### config.mk
export PLATFORM = ihp-sg13g2
export DESIGN_NAME = vga_frame_sequencer
export DESIGN_NICKNAME = d
export VERILOG_FILES = /design/src/rtl/vga_seq_pkg.sv /design/src/rtl/vga_btn_pending.sv /design/src/rtl/vga_frame_sequencer.sv
export SDC_FILE = /design/constraint.sdc
export NUM_CORES = 1
export LEC_CHECK = 0
export BUFFER_PORTS_ARGS = -buffer_cell sg13g2_buf_2
export CORE_MARGIN = 20
export CORE_UTILIZATION = 45
export DETAILED_ROUTE_END_ITERATION = 7
export PLACE_DENSITY = 0.69
export SYNTH_ARGS = -nofsm -noshare
export SYNTH_HDL_FRONTEND = slang
export SYNTH_HIERARCHICAL = 1
export SYNTH_SLANG_ARGS = --single-unit
export TNS_END_PERCENT = 10
### constraint.sdc
create_clock -name clk -period 1.2 [get_ports clk]
set_input_delay 0.06 -clock clk [delete_from_list [all_inputs] [get_ports clk]]
set_output_delay 0.06 -clock clk [all_outputs]
set_load 0.02 [all_outputs]
### src/rtl/vga_seq_pkg.sv
// Shared state type, cfg_mode encodings and wrap constants for the VGA frame sequencer.
package vga_seq_pkg;

    typedef enum logic [2:0] {
        S_WAIT   = 3'd0,
        S_AUTO   = 3'd1,
        S_MANUAL = 3'd2,
        S_FREEZE = 3'd3,
        S_BLANK  = 3'd4
    } seq_state_t;

    localparam logic [1:0] MODE_AUTO   = 2'b00;
    localparam logic [1:0] MODE_MANUAL = 2'b01;
    localparam logic [1:0] MODE_FREEZE = 2'b10;
    localparam logic [1:0] MODE_BLANK  = 2'b11;

    localparam int SCROLL_WRAP  = 1024;
    localparam int VSCROLL_WRAP = 480;

    function automatic seq_state_t mode_to_state(input logic [1:0] mode);
        case (mode)
            MODE_AUTO:   return S_AUTO;
            MODE_MANUAL: return S_MANUAL;
            MODE_FREEZE: return S_FREEZE;
            default:     return S_BLANK;
        endcase
    endfunction

    // Modular add for the scroll offsets; the step is always below the wrap value.
    function automatic logic [9:0] wrap_add(input logic [9:0] value, input logic [9:0] step,
                                            input int wrap);
        int sum;
        sum = int'(value) + int'(step);
        if (sum >= wrap) begin
            sum = sum - wrap;
        end
        return 10'(sum);
    endfunction

endpackage

### src/rtl/vga_btn_pending.sv
// Button synchronizer, rising-edge detect and per-frame pending flag for the frame sequencer.
module vga_btn_pending
    import vga_seq_pkg::*;
#(
    parameter int SYNC_STAGES = 2
) (
    input  logic clk,
    input  logic rst_n,
    input  logic btn,
    input  logic tick,
    output logic press
);

    logic [SYNC_STAGES-1:0] sync;
    logic                   last;
    logic                   pending;
    logic                   rise;

    assign rise  = sync[SYNC_STAGES-1] & ~last;
    // An edge arriving in the tick cycle itself counts toward that tick.
    assign press = pending | rise;

    always_ff @(posedge clk or negedge rst_n) begin
        if (!rst_n) begin
            sync    <= '0;
            last    <= 1'b0;
            pending <= 1'b0;
        end else begin
            sync <= {sync[SYNC_STAGES-2:0], btn};
            last <= sync[SYNC_STAGES-1];
            if (tick) begin
                pending <= 1'b0;
            end else if (rise) begin
                pending <= 1'b1;
            end
        end
    end

endmodule

### src/rtl/vga_frame_sequencer.sv
// Frame-rate pattern/scroll/blank scheduler for the TinyVGA datapath; outputs change only on frame ticks.
// Define VGA_SEQ_VSCROLL_EN to add a vertical scroll register on scroll_y (otherwise scroll_y is 0).
module vga_frame_sequencer
    import vga_seq_pkg::*;
#(
    parameter int NUM_PATTERNS = 6,
    parameter int DWELL_FRAMES = 120,
    parameter int SCROLL_STEP  = 1,
    parameter int SYNC_STAGES  = 2
) (
    input  logic       clk,
    input  logic       rst_n,
    input  logic       vsync,
    input  logic [1:0] cfg_mode,
    input  logic [3:0] cfg_sel,
    input  logic       btn_next,
    output logic [2:0] pattern_sel,
    output logic [9:0] scroll_x,
    output logic [9:0] scroll_y,
    output logic       blank,
    output logic       frame_tick,
    output logic [7:0] frame_cnt
);

    localparam int                  DWELL_W      = (DWELL_FRAMES > 1) ? $clog2(DWELL_FRAMES) : 1;
    localparam logic [DWELL_W-1:0]  DWELL_LAST   = DWELL_W'(DWELL_FRAMES - 1);
    localparam logic [2:0]          LAST_PATTERN = 3'(NUM_PATTERNS - 1);
    localparam logic [3:0]          LAST_SEL     = 4'(NUM_PATTERNS - 1);
    localparam logic [9:0]          STEP         = 10'(SCROLL_STEP);

    seq_state_t         state;
    seq_state_t         state_nxt;
    logic               vsync_q;
    logic               tick;
    logic               press;
    logic [DWELL_W-1:0] dwell;
    logic [DWELL_W-1:0] dwell_nxt;
    logic [DWELL_W-1:0] dwell_base;
    logic [2:0]         pattern_nxt;
    logic [2:0]         pattern_adv;
    logic [2:0]         manual_sel;
    logic [9:0]         scroll_x_nxt;
    logic               blank_nxt;
`ifdef VGA_SEQ_VSCROLL_EN
    logic [9:0]         scroll_y_q;
    logic [9:0]         scroll_y_nxt;
`endif

    assign tick        = vsync & ~vsync_q;
    assign pattern_adv = (pattern_sel == LAST_PATTERN) ? 3'd0 : pattern_sel + 3'd1;
    assign manual_sel  = (cfg_sel > LAST_SEL) ? LAST_PATTERN : cfg_sel[2:0];

`ifdef VGA_SEQ_VSCROLL_EN
    assign scroll_y = scroll_y_q;
`else
    assign scroll_y = 10'd0;
`endif

    vga_btn_pending #(
        .SYNC_STAGES(SYNC_STAGES)
    ) u_btn (
        .clk  (clk),
        .rst_n(rst_n),
        .btn  (btn_next),
        .tick (tick),
        .press(press)
    );

    always_ff @(posedge clk or negedge rst_n) begin
        if (!rst_n) begin
            state <= S_WAIT;
        end else begin
            state <= state_nxt;
        end
    end

    always_comb begin
        state_nxt = state;
        if (tick) begin
            state_nxt = mode_to_state(cfg_mode);
        end
    end

    // Actions belong to the state being entered, so they key off state_nxt.
    always_comb begin
        pattern_nxt  = pattern_sel;
        scroll_x_nxt = scroll_x;
        blank_nxt    = blank;
        dwell_nxt    = dwell;
        dwell_base   = (state == S_AUTO) ? dwell : '0;
`ifdef VGA_SEQ_VSCROLL_EN
        scroll_y_nxt = scroll_y_q;
`endif
        if (tick) begin
            case (state_nxt)
                S_AUTO: begin
                    blank_nxt    = 1'b0;
                    scroll_x_nxt = wrap_add(scroll_x, STEP, SCROLL_WRAP);
                    if (press || dwell_base == DWELL_LAST) begin
                        dwell_nxt   = '0;
                        pattern_nxt = pattern_adv;
                    end else begin
                        dwell_nxt = dwell_base + DWELL_W'(1);
                    end
`ifdef VGA_SEQ_VSCROLL_EN
                    scroll_y_nxt = wrap_add(scroll_y_q, 10'd1, VSCROLL_WRAP);
`endif
                end
                S_MANUAL: begin
                    blank_nxt    = 1'b0;
                    scroll_x_nxt = wrap_add(scroll_x, STEP, SCROLL_WRAP);
                    pattern_nxt  = manual_sel;
                    dwell_nxt    = '0;
`ifdef VGA_SEQ_VSCROLL_EN
                    scroll_y_nxt = wrap_add(scroll_y_q, 10'd1, VSCROLL_WRAP);
`endif
                end
                S_FREEZE: begin
                    blank_nxt = 1'b0;
                    if (press) begin
                        pattern_nxt = pattern_adv;
                    end
                end
                S_BLANK: begin
                    blank_nxt = 1'b1;
                end
                default: begin
                end
            endcase
        end
    end

    always_ff @(posedge clk or negedge rst_n) begin
        if (!rst_n) begin
            vsync_q     <= 1'b0;
            frame_tick  <= 1'b0;
            frame_cnt   <= 8'd0;
            pattern_sel <= 3'd0;
            scroll_x    <= 10'd0;
            blank       <= 1'b1;
            dwell       <= '0;
`ifdef VGA_SEQ_VSCROLL_EN
            scroll_y_q  <= 10'd0;
`endif
        end else begin
            vsync_q     <= vsync;
            frame_tick  <= tick;
            pattern_sel <= pattern_nxt;
            scroll_x    <= scroll_x_nxt;
            blank       <= blank_nxt;
            dwell       <= dwell_nxt;
`ifdef VGA_SEQ_VSCROLL_EN
            scroll_y_q  <= scroll_y_nxt;
`endif
            if (tick) begin
                frame_cnt <= frame_cnt + 8'd1;
            end
        end
    end

endmodule

Word-level counts from Yosys, hierarchy flattened
Index checks and enable logic that the tools add are counted.

storage, ports and cells
  register bits = 38
  input port bits = 10
  output and inout port bits = 33
  logic and storage cells = 60

cells by class
  add/sub/neg operators = 5
  $lt $le $gt $ge = 2
  equality and inequality tests = 11
  muxes and demuxes = 14
  bitwise operators = 5
  reductions and logical operators = 12

operator list
  operator                                                                         number
  3-bit case mux with 3 select lines                                               2
  3-bit 2-to-1 mux                                                                 5
  7-bit 2-to-1 mux                                                                 2
  7-bit case mux with 2 select lines                                               1
  10-bit by 1-bit adder with 11-bit output, second input constant                  1
  11-bit >= comparator, second input constant                                      1
  10-bit 2-to-1 mux                                                                1
  10-bit by 1-bit subtractor with 10-bit output, second input constant             1
  8-bit by 1-bit adder with 8-bit output, second input constant                    1
  7-bit by 1-bit adder with 7-bit output, second input constant                    1
  7-bit == test, second input constant                                             1
  3-bit by 1-bit == test with 1-bit output, second input constant                  2
  3-bit by 2-bit == test with 1-bit output, second input constant                  2
  3-bit == test, second input constant                                             2
  2-bit AND reduction                                                              3
  2-bit nonzero test                                                               3
  4-bit by 3-bit greater-than comparator with 1-bit output, second input constant  1
  2-bit != test, second input constant                                             2
  4-bit AND reduction                                                              1
  3-bit by 1-bit adder with 3-bit output, second input constant                    1
  3-bit nonzero test                                                               1
  3-bit OR reduction                                                               1
  1-bit bitwise AND                                                                2
  2-bit by 1-bit == test with 1-bit output, second input constant                  1
  8 further kinds                                                                  10

Depth between registers and ports, before layout
Gate-level depths: netlist of run 1.

  depth after elaboration = 7
  gate-level depth with buffers = 7
  gate-level depth less buffers = 7

Hierarchy
The synthesis of run 1 kept the hierarchy.

by module, submodules not included
  module               times used  cells an instance  area each (sq um)  seq. area each (sq um)
  vga_frame_sequencer  1           183                3102.5             1665.6
  vga_btn_pending      1           8                  237.7              196.0

Worst setup path after synthesis of run 1
No wires, ideal clock.

  path type = reg2reg
  from = register scroll_x[0]
  to = register scroll_x[9]
  setup time = 0.124 ns
  data arrival time = 0.990 ns
  path slack = 0.085 ns
  stages on the path, launching flop included = 6
  path buffers = 0
  cell sequence = dfrbpq_1 -> nand3_1 -> nor4_2 -> nand4_1 -> or2_1 -> xnor2_1

between the ends
  cells in the longest elaborated chain, start to end = 3
  elaborated cells on any way between the ends = 4
  those cells by class = add/sub: 2; order compare: 1; mux: 1

ends and longest elaborated chain
  element                                                                                line                                  RTL
  start: declaration                                                                     vga_frame_sequencer.sv:18             output logic [9:0] scroll_x,
  start signal: assignment                                                               vga_frame_sequencer.sv:149            scroll_x <= scroll_x_nxt;
  10-bit by 1-bit adder with 11-bit output *                                             vga_seq_pkg.sv:33                     sum = int'(value) + int'(step);
  10-bit by 1-bit subtractor with 10-bit output or 11-bit >= comparator (tied branches)  vga_seq_pkg.sv:35, vga_seq_pkg.sv:34
  10-bit 2-to-1 mux *                                                                    vga_seq_pkg.sv:34                     if (sum >= wrap) begin

Mark *: on every way between the ends. The rest lies on a longest branch, timed or not.
A chain may end at the register's enable or synchronous reset.

Worst setup path after layout of run 1
  from = register vsync_q
  to = register frame_cnt[7]

between the ends
  cells in the longest elaborated chain, start to end = 2

ends and longest elaborated chain
  element                   line                        RTL
  start: declaration        vga_frame_sequencer.sv:33   logic vsync_q;
  start signal: assignment  vga_frame_sequencer.sv:146  vsync_q <= vsync;
  1-bit inverter            vga_frame_sequencer.sv:49   assign tick = vsync & ~vsync_q;
  1-bit bitwise AND         vga_frame_sequencer.sv:49
  end signal: assignment    vga_frame_sequencer.sv:156  frame_cnt <= frame_cnt + 8'd1;
  end: declaration          vga_frame_sequencer.sv:22   output logic [7:0] frame_cnt

No other way between the ends.

==> run_results.csv, run 1 <==
group,metric,value,unit
layout,fin_util,0.549,
sta,timing.hold.ws,0.0647,ns
critical_path,worstSetupPathType,"reg -> reg",
sta,drv_fanout,0,
floorplanning,fp-row-count,22,
clocking,cts_inserted_buffers,9,
logic_synthesis,ys_types,30,
sta,setup_viol,0,
clocking,cts_tree,"done",
layout,nFillCells,399,
critical_path,cp.required,1.30,ns
critical_path,end_kind,"flip-flop",
logic_synthesis,synth.avg_cell_area,17.5,sq um
floorplanning,die_x,126,um
hold_path,hold_start,"vsync",
sta,tns,0,ns
logic_synthesis,yosysSeqAreaShare,0.557,
critical_path,critPathArrivalTime,1.20,ns
layout,final_common_cell,"dfrbpq_1",
logic_synthesis,netlist_instances,191,
hold_path,hold_path_class,"in -> reg",
critical_path,cp.buffers_inverters,1,
logic_synthesis,ys_warn_count,4,
place,place_area,3730,sq um
logic_synthesis,syn_area,3340,sq um
global_routing,grt-ovfl-total,0,
critical_path,timing.rr.start,"vsync_q$_DFF_PN0_",
critical_path,cp-startpoint,"vsync_q$_DFF_PN0_",
layout,syn2layout_area_growth,17.5,%
sta,rsz0062_at_grt,"false",
critical_path,cp_top_family,"simple AND/OR/NAND/NOR gates",
sta,hold_viol_final,0,
sta,period_minus_slack,1.10,ns
floorplanning,start_util,0.467,
layout,layout.nets,263,
clocking,cts_buffer_depth,2,
sta,post-route-period-util,0.916,
route,dr.pass1.iters,4,
floorplanning,die_h,126,um
layout,layout-drive-gt1-share,0.190,
route,ant_nets,0,
pwr,ir_drop,6.11,mV
global_routing,antenna_found_initial,0,
critical_path,cp_slowest_stage_delay,0.19,ns
clocking,root_buffer,"buf_4",
layout,multi_input_area,1250,sq um
place,place_hpwl,4400,um
route,drt-wirelength-per-cell,22.1,um
global_routing,grtUsageTotal,0.0526,
logic_synthesis,ys_ff_latch,38,
global_routing,grt_pass1_vias,1484,
route,drt_iter0_drc,48,
critical_path,crit_fanout,6,
place,io_buffers,32,
logic_synthesis,synth.area.top_cells,"dfrbpq_1, xnor2_1, o21ai_1, nand3_1, buf_1",
logic_synthesis,yosysTopAreaCellShare,0.557,
sta,slew_viol_final,0,
job,maxCapViolCount,0,
clocking,cts_num_sinks,38,
floorplanning,core-area,7150,sq um
layout,n_antenna_cell,0,
pwr,power_density,852,nW/um^2
logic_synthesis,synth_area_leader_cell,"dfrbpq_1",
critical_path,start_kind,"flip-flop",
sta,slew_headroom,0.912,
clocking,clkSlewWorstSetupHoldPaths,0.04,ns
global_routing,grt_pass1_wl,8940,um
layout,layout_common_cells,"dfrbpq_1, buf_2, buf_1",
layout,final_area,3920,sq um
floorplanning,tap_cells,0,
logic_synthesis,synth_flop_cell,"dfrbpq_1",
pwr,p_leak,220,nW
floorplanning,ios,43,
sta,finalClockSkew,0.00472,ns
route,wirelength,5590,um
clocking,insertion_delay,0.23,ns
sta,timing.fmax,0.910,GHz
global_routing,grt_max_degree,9,
clocking,htreeDepth,3,
sta,worst_pin_slew,0.219,ns
critical_path,slowest_stage,"and4_1",
route,num_vias,1376,
route,via_per_inst,5.44,
critical_path,cp_cell_sequence,"nand2b_2 -> inv_2 -> and4_1 -> and2_1 -> nand4_1 -> xnor2_1",
floorplanning,dieArea,15900,sq um
status,status,"complete, no violations",
route,drc,0,
place,gp_congestion,0.520,
layout,regArea,1860,sq um
==> synth_stat cells (3+ instances only) <==
master	number
nand2b_1	5
inv_1	15
xnor2_1	14
nand3_1	13
nor2_1	9
buf_1	15
a21oi_1	4
nor4_1	5
dfrbpq_1	38
nand4_1	5
nor3_1	5
a21o_1	4
o21ai_1	16
and2_1	3
xor2_1	4
or2_1	3
nand2_1	15
==> through the flow <==
stage / worst slack [ns] / std cells / power (W)
final: 0.101 / 253 / 0.00334
after global routing: 0.0128 / 253 / 0.00349
after CTS: 0.0227 / 253 / 0.00338
after detailed placement: 0.0412 / 239 / 0.00282
after global placement: 0.111 / 239 / 0.00282
after floorplan: 0.0854 / 200 / 0.00255
==> cell type report <==
| cell class | instances | share of cell area |
|---|---|---|
| tie | 10 | 0.0185 |
| multi-input combinational | 120 | 0.318 |
| sequential | 38 | 0.474 |
| timing repair buffer | 59 | 0.132 |
| clock inverter | 2 | 0.00277 |
| inverter | 15 | 0.0213 |
| clock buffer | 9 | 0.0333 |
==> sequential cells by signal (all words and copies together), names as in the netlist <==
signal,flops
u_btn/sync,2
u_btn/pending,1
pattern_sel,3
frame_tick,1
blank,1
scroll_x,10
vsync_q,1
u_btn/last,1
frame_cnt,8
state,3
dwell,7
==> timing repair <==
action,CTS,global route
hold endpoints to repair,3,0
setup buffers,0,0
setup endpoints to repair,0,1
hold buffers,3,0
gates resized for setup,0,1
==> per-layer routing <==
layer   routed length [um]  track usage  vias to the layer above
Metal1                   -            -                      780
Metal3                2720       0.0896                        6
Metal4                  26            0                        0
Metal2                2840        0.125                      590
Metal5                   0            0                        -
==> final timing paths <==
path                                                  to  slack, ns  depth (start not counted)
worst max-delay path            frame_cnt[7]$_DFFE_PN0P_       0.10                          6
min in group asynchronous             state[2]$_DFF_PN0_       0.07                          1
max in group asynchronous        scroll_x[7]$_DFFE_PN0P_       0.84                          2
worst max register to register  frame_cnt[7]$_DFFE_PN0P_       0.10                          6
worst min-delay path            frame_cnt[0]$_DFFE_PN0P_       0.06                          3
worst min register to register   u_btn/sync[1]$_DFF_PN0_       0.19                          0
==> where the power goes <==
group / internal, W / switching, W / total (W)
combinational: 0.000272 / 0.000342 / 0.000614
sequential: 0.00204 / 0.000142 / 0.00218
clock: 0.000279 / 0.000267 / 0.000547
total: 0.00259 / 0.000752 / 0.00334
==> worst reg2reg max path: cells and delay by family (launching register included) <==
| kind | cells | stage delay (ns) |
|---|---|---|
| flip-flops | 1 | 0.17 |
| AND/OR/NAND/NOR | 4 | 0.61 |
| buffers and inverters | 1 | 0.08 |
| XOR/XNOR | 1 | 0.12 |
==> cells by family (layout without fill, tap and decap cells) <==
kind of cell	count (synthesis)	after routing	share of synthesized area
and+or+nand+nor	72	72	0.200
other	1	10	0.00217
buffers and inverters	32	85	0.0668
muxes	2	2	0.0109
xor gates and xnor gates	18	18	0.0782
DFF	38	38	0.557
AOI/OAI and AO/OA	28	28	0.0847
No activity file was read; power rests on OpenSTA's default activity.
==> run 2, diff against run 1 <==
--- a/config.mk
+++ b/config.mk
@@ -9,7 +9,8 @@
 export CORE_MARGIN = 20
 export CORE_UTILIZATION = 45
 export DETAILED_ROUTE_END_ITERATION = 7
-export PLACE_DENSITY = 0.69
+export GPL_TIMING_DRIVEN = 0
+export PLACE_DENSITY = 0.67
 export SYNTH_ARGS = -nofsm -noshare
 export SYNTH_HDL_FRONTEND = slang
 export SYNTH_HIERARCHICAL = 1
==> run_results.csv, run 2 (synthesis gave the netlist of run 1 again) <==
group,metric,value,unit
global_routing,grtUsageTotal,0.0539,
layout,layout-drive-gt1-share,0.218,
critical_path,critPathArrivalTime,1.22,ns
sta,setup_viol,0,
sta,slew_viol_final,0,
sta,drv_fanout,0,
sta,period_minus_slack,1.12,ns
global_routing,grt_max_degree,9,
global_routing,grt_pass1_vias,1460,
clocking,cts_buffer_depth,2,
global_routing,grt_pass1_wl,9290,um
sta,rsz0062_at_grt,"true",
clocking,insertion_delay,0.23,ns
route,ant_nets,0,
clocking,root_buffer,"buf_4",
critical_path,r2r_setup_slack,0.08,ns
clocking,clkSlewWorstSetupHoldPaths,0.04,ns
place,io_buffers,31,
sta,finalClockSkew,0.00543,ns
sta,slew_headroom,0.899,
sta,timing.hold.ws,0.0596,ns
layout,syn2layout_area_growth,19.7,%
sta,worst_pin_slew,0.253,ns
sta,hold_viol_final,0,
critical_path,crit_fanout,8,
global_routing,antenna_found_initial,0,
layout,largest_reg_flops,10,
pwr,power_density,841,nW/um^2
route,num_vias,1392,
floorplanning,die_h,126,um
layout,n_antenna_cell,0,
layout,top_register,"scroll_x",
layout,final_common_cell,"dfrbpq_1",
route,dr.pass1.iters,4,
place,gp_congestion,0.532,
route,wirelength,5920,um
route,drc,0,
route,drt-wirelength-per-cell,23.0,um
route,drt_iter0_drc,51,
floorplanning,tap_cells,0,
pwr,p_total,0.00336,W
job,maxCapViolCount,0,
global_routing,grt-ovfl-total,0,
status,status,"complete, no violations",
floorplanning,ios,43,
critical_path,end_kind,"flip-flop",
clocking,htreeDepth,3,
floorplanning,fp-row-count,22,
critical_path,cp.required,1.30,ns
layout,top_regs,"scroll_x (10), frame_cnt (8), dwell (7)",
critical_path,worstSetupPathType,"reg -> reg",
layout,final_area,4000,sq um
pwr,ir_drop,6.07,mV
place,place_area,3770,sq um
clocking,cts_tree,"done",
floorplanning,start_util,0.467,
pwr,p_leak,215,nW
route,metal4_wirelength,6,um
clocking,cts_num_sinks,38,
critical_path,start_kind,"flip-flop",
clocking,cts_inserted_buffers,9,
place,place_hpwl,4520,um
layout,layout_common_cells,"dfrbpq_1, buf_2, buf_1",
floorplanning,dieArea,15900,sq um
floorplanning,die_x,126,um
sta,post-route-period-util,0.933,
route,routed-wl-metal3,2740,um
hold_path,hold_path_class,"in -> reg",
route,via_per_inst,5.42,
sta,tns,0,ns
floorplanning,core-area,7150,sq um
layout,layout.nets,267,
sta,timing.fmax,0.893,GHz
route,metal2_length,3170,um
-- run 2: changes by cell type in the layout (fill, tap and decap cells not counted), sizes merged --
cell,previous run,this run
buf,65,70
dlygate4sd3,3,2
-- run 2: timing repair --
action	in CTS	in global routing
gates resized for setup	5	7
setup buffers	1	1
setup endpoints to repair	10	8
gates cloned	0	0
hold endpoints to repair	2	0
hold buffers	2	0
pin swaps	2	4
-- run 2: worst max-delay path, stage by stage, from the launching register on --
cell      delay, ns
dfrbpq_1       0.17
nand2b_2       0.09
nand2_2        0.09
or3_1          0.20
a221oi_1       0.10
buf_2          0.16
nand3_1        0.08
o21ai_1        0.10
-- run 2: cell type report --
cell class | count | area (sq um)
Buffer | 16 | 136
Clock buffer | 9 | 131
Clock inverter | 2 | 10.9
Fill cell | 402 | 3150
Inverter | 15 | 83.5
Multi-Input combinational cell | 120 | 1270
Sequential cell | 38 | 1860
Tie cell | 10 | 72.6
Timing Repair Buffer | 47 | 430
-- run 2: layer usage --
layer	vias up	track usage	part of all wire
Metal5	-	0	0
Metal4	0	0	0.0010
Metal3	4	0.0844	0.46
Metal2	602	0.138	0.54
Metal1	786	-	-
-- run 2: power by group --
| part | internal [W] | switching (W) | total [W] |
|---|---|---|---|
| Sequential | 0.00204 | 0.000159 | 0.00220 |
| Clock | 0.000279 | 0.000274 | 0.000553 |
| Combinational | 0.000275 | 0.000334 | 0.000610 |
| Total | 0.00259 | 0.000768 | 0.00336 |
-- run 2: stage by stage --
stage	util	worst slack (ns)	std cells
after CTS	0.555	0.00788	257
after detailed placement	0.528	-0.140	243
after global placement	0.516	0.00786	231
after floorplan	-	0.0854	200
after global routing	0.559	-0.0214	257
final	0.559	0.0807	257
-- run 2: final timing paths --
kind,startpoint,end,cells after the start
setup / recovery,u_btn/last$_DFF_PN0_,dwell[3]$_DFFE_PN0P_,7
hold / removal,cfg_mode[0],dwell[0]$_DFFE_PN0P_,3
setup reg to reg,u_btn/last$_DFF_PN0_,dwell[3]$_DFFE_PN0P_,7
hold reg to reg,u_btn/sync[0]$_DFF_PN0_,u_btn/sync[1]$_DFF_PN0_,0
max in group asynchronous,rst_n,frame_cnt[2]$_DFFE_PN0P_,3
min in group asynchronous,rst_n,dwell[5]$_DFFE_PN0P_,2
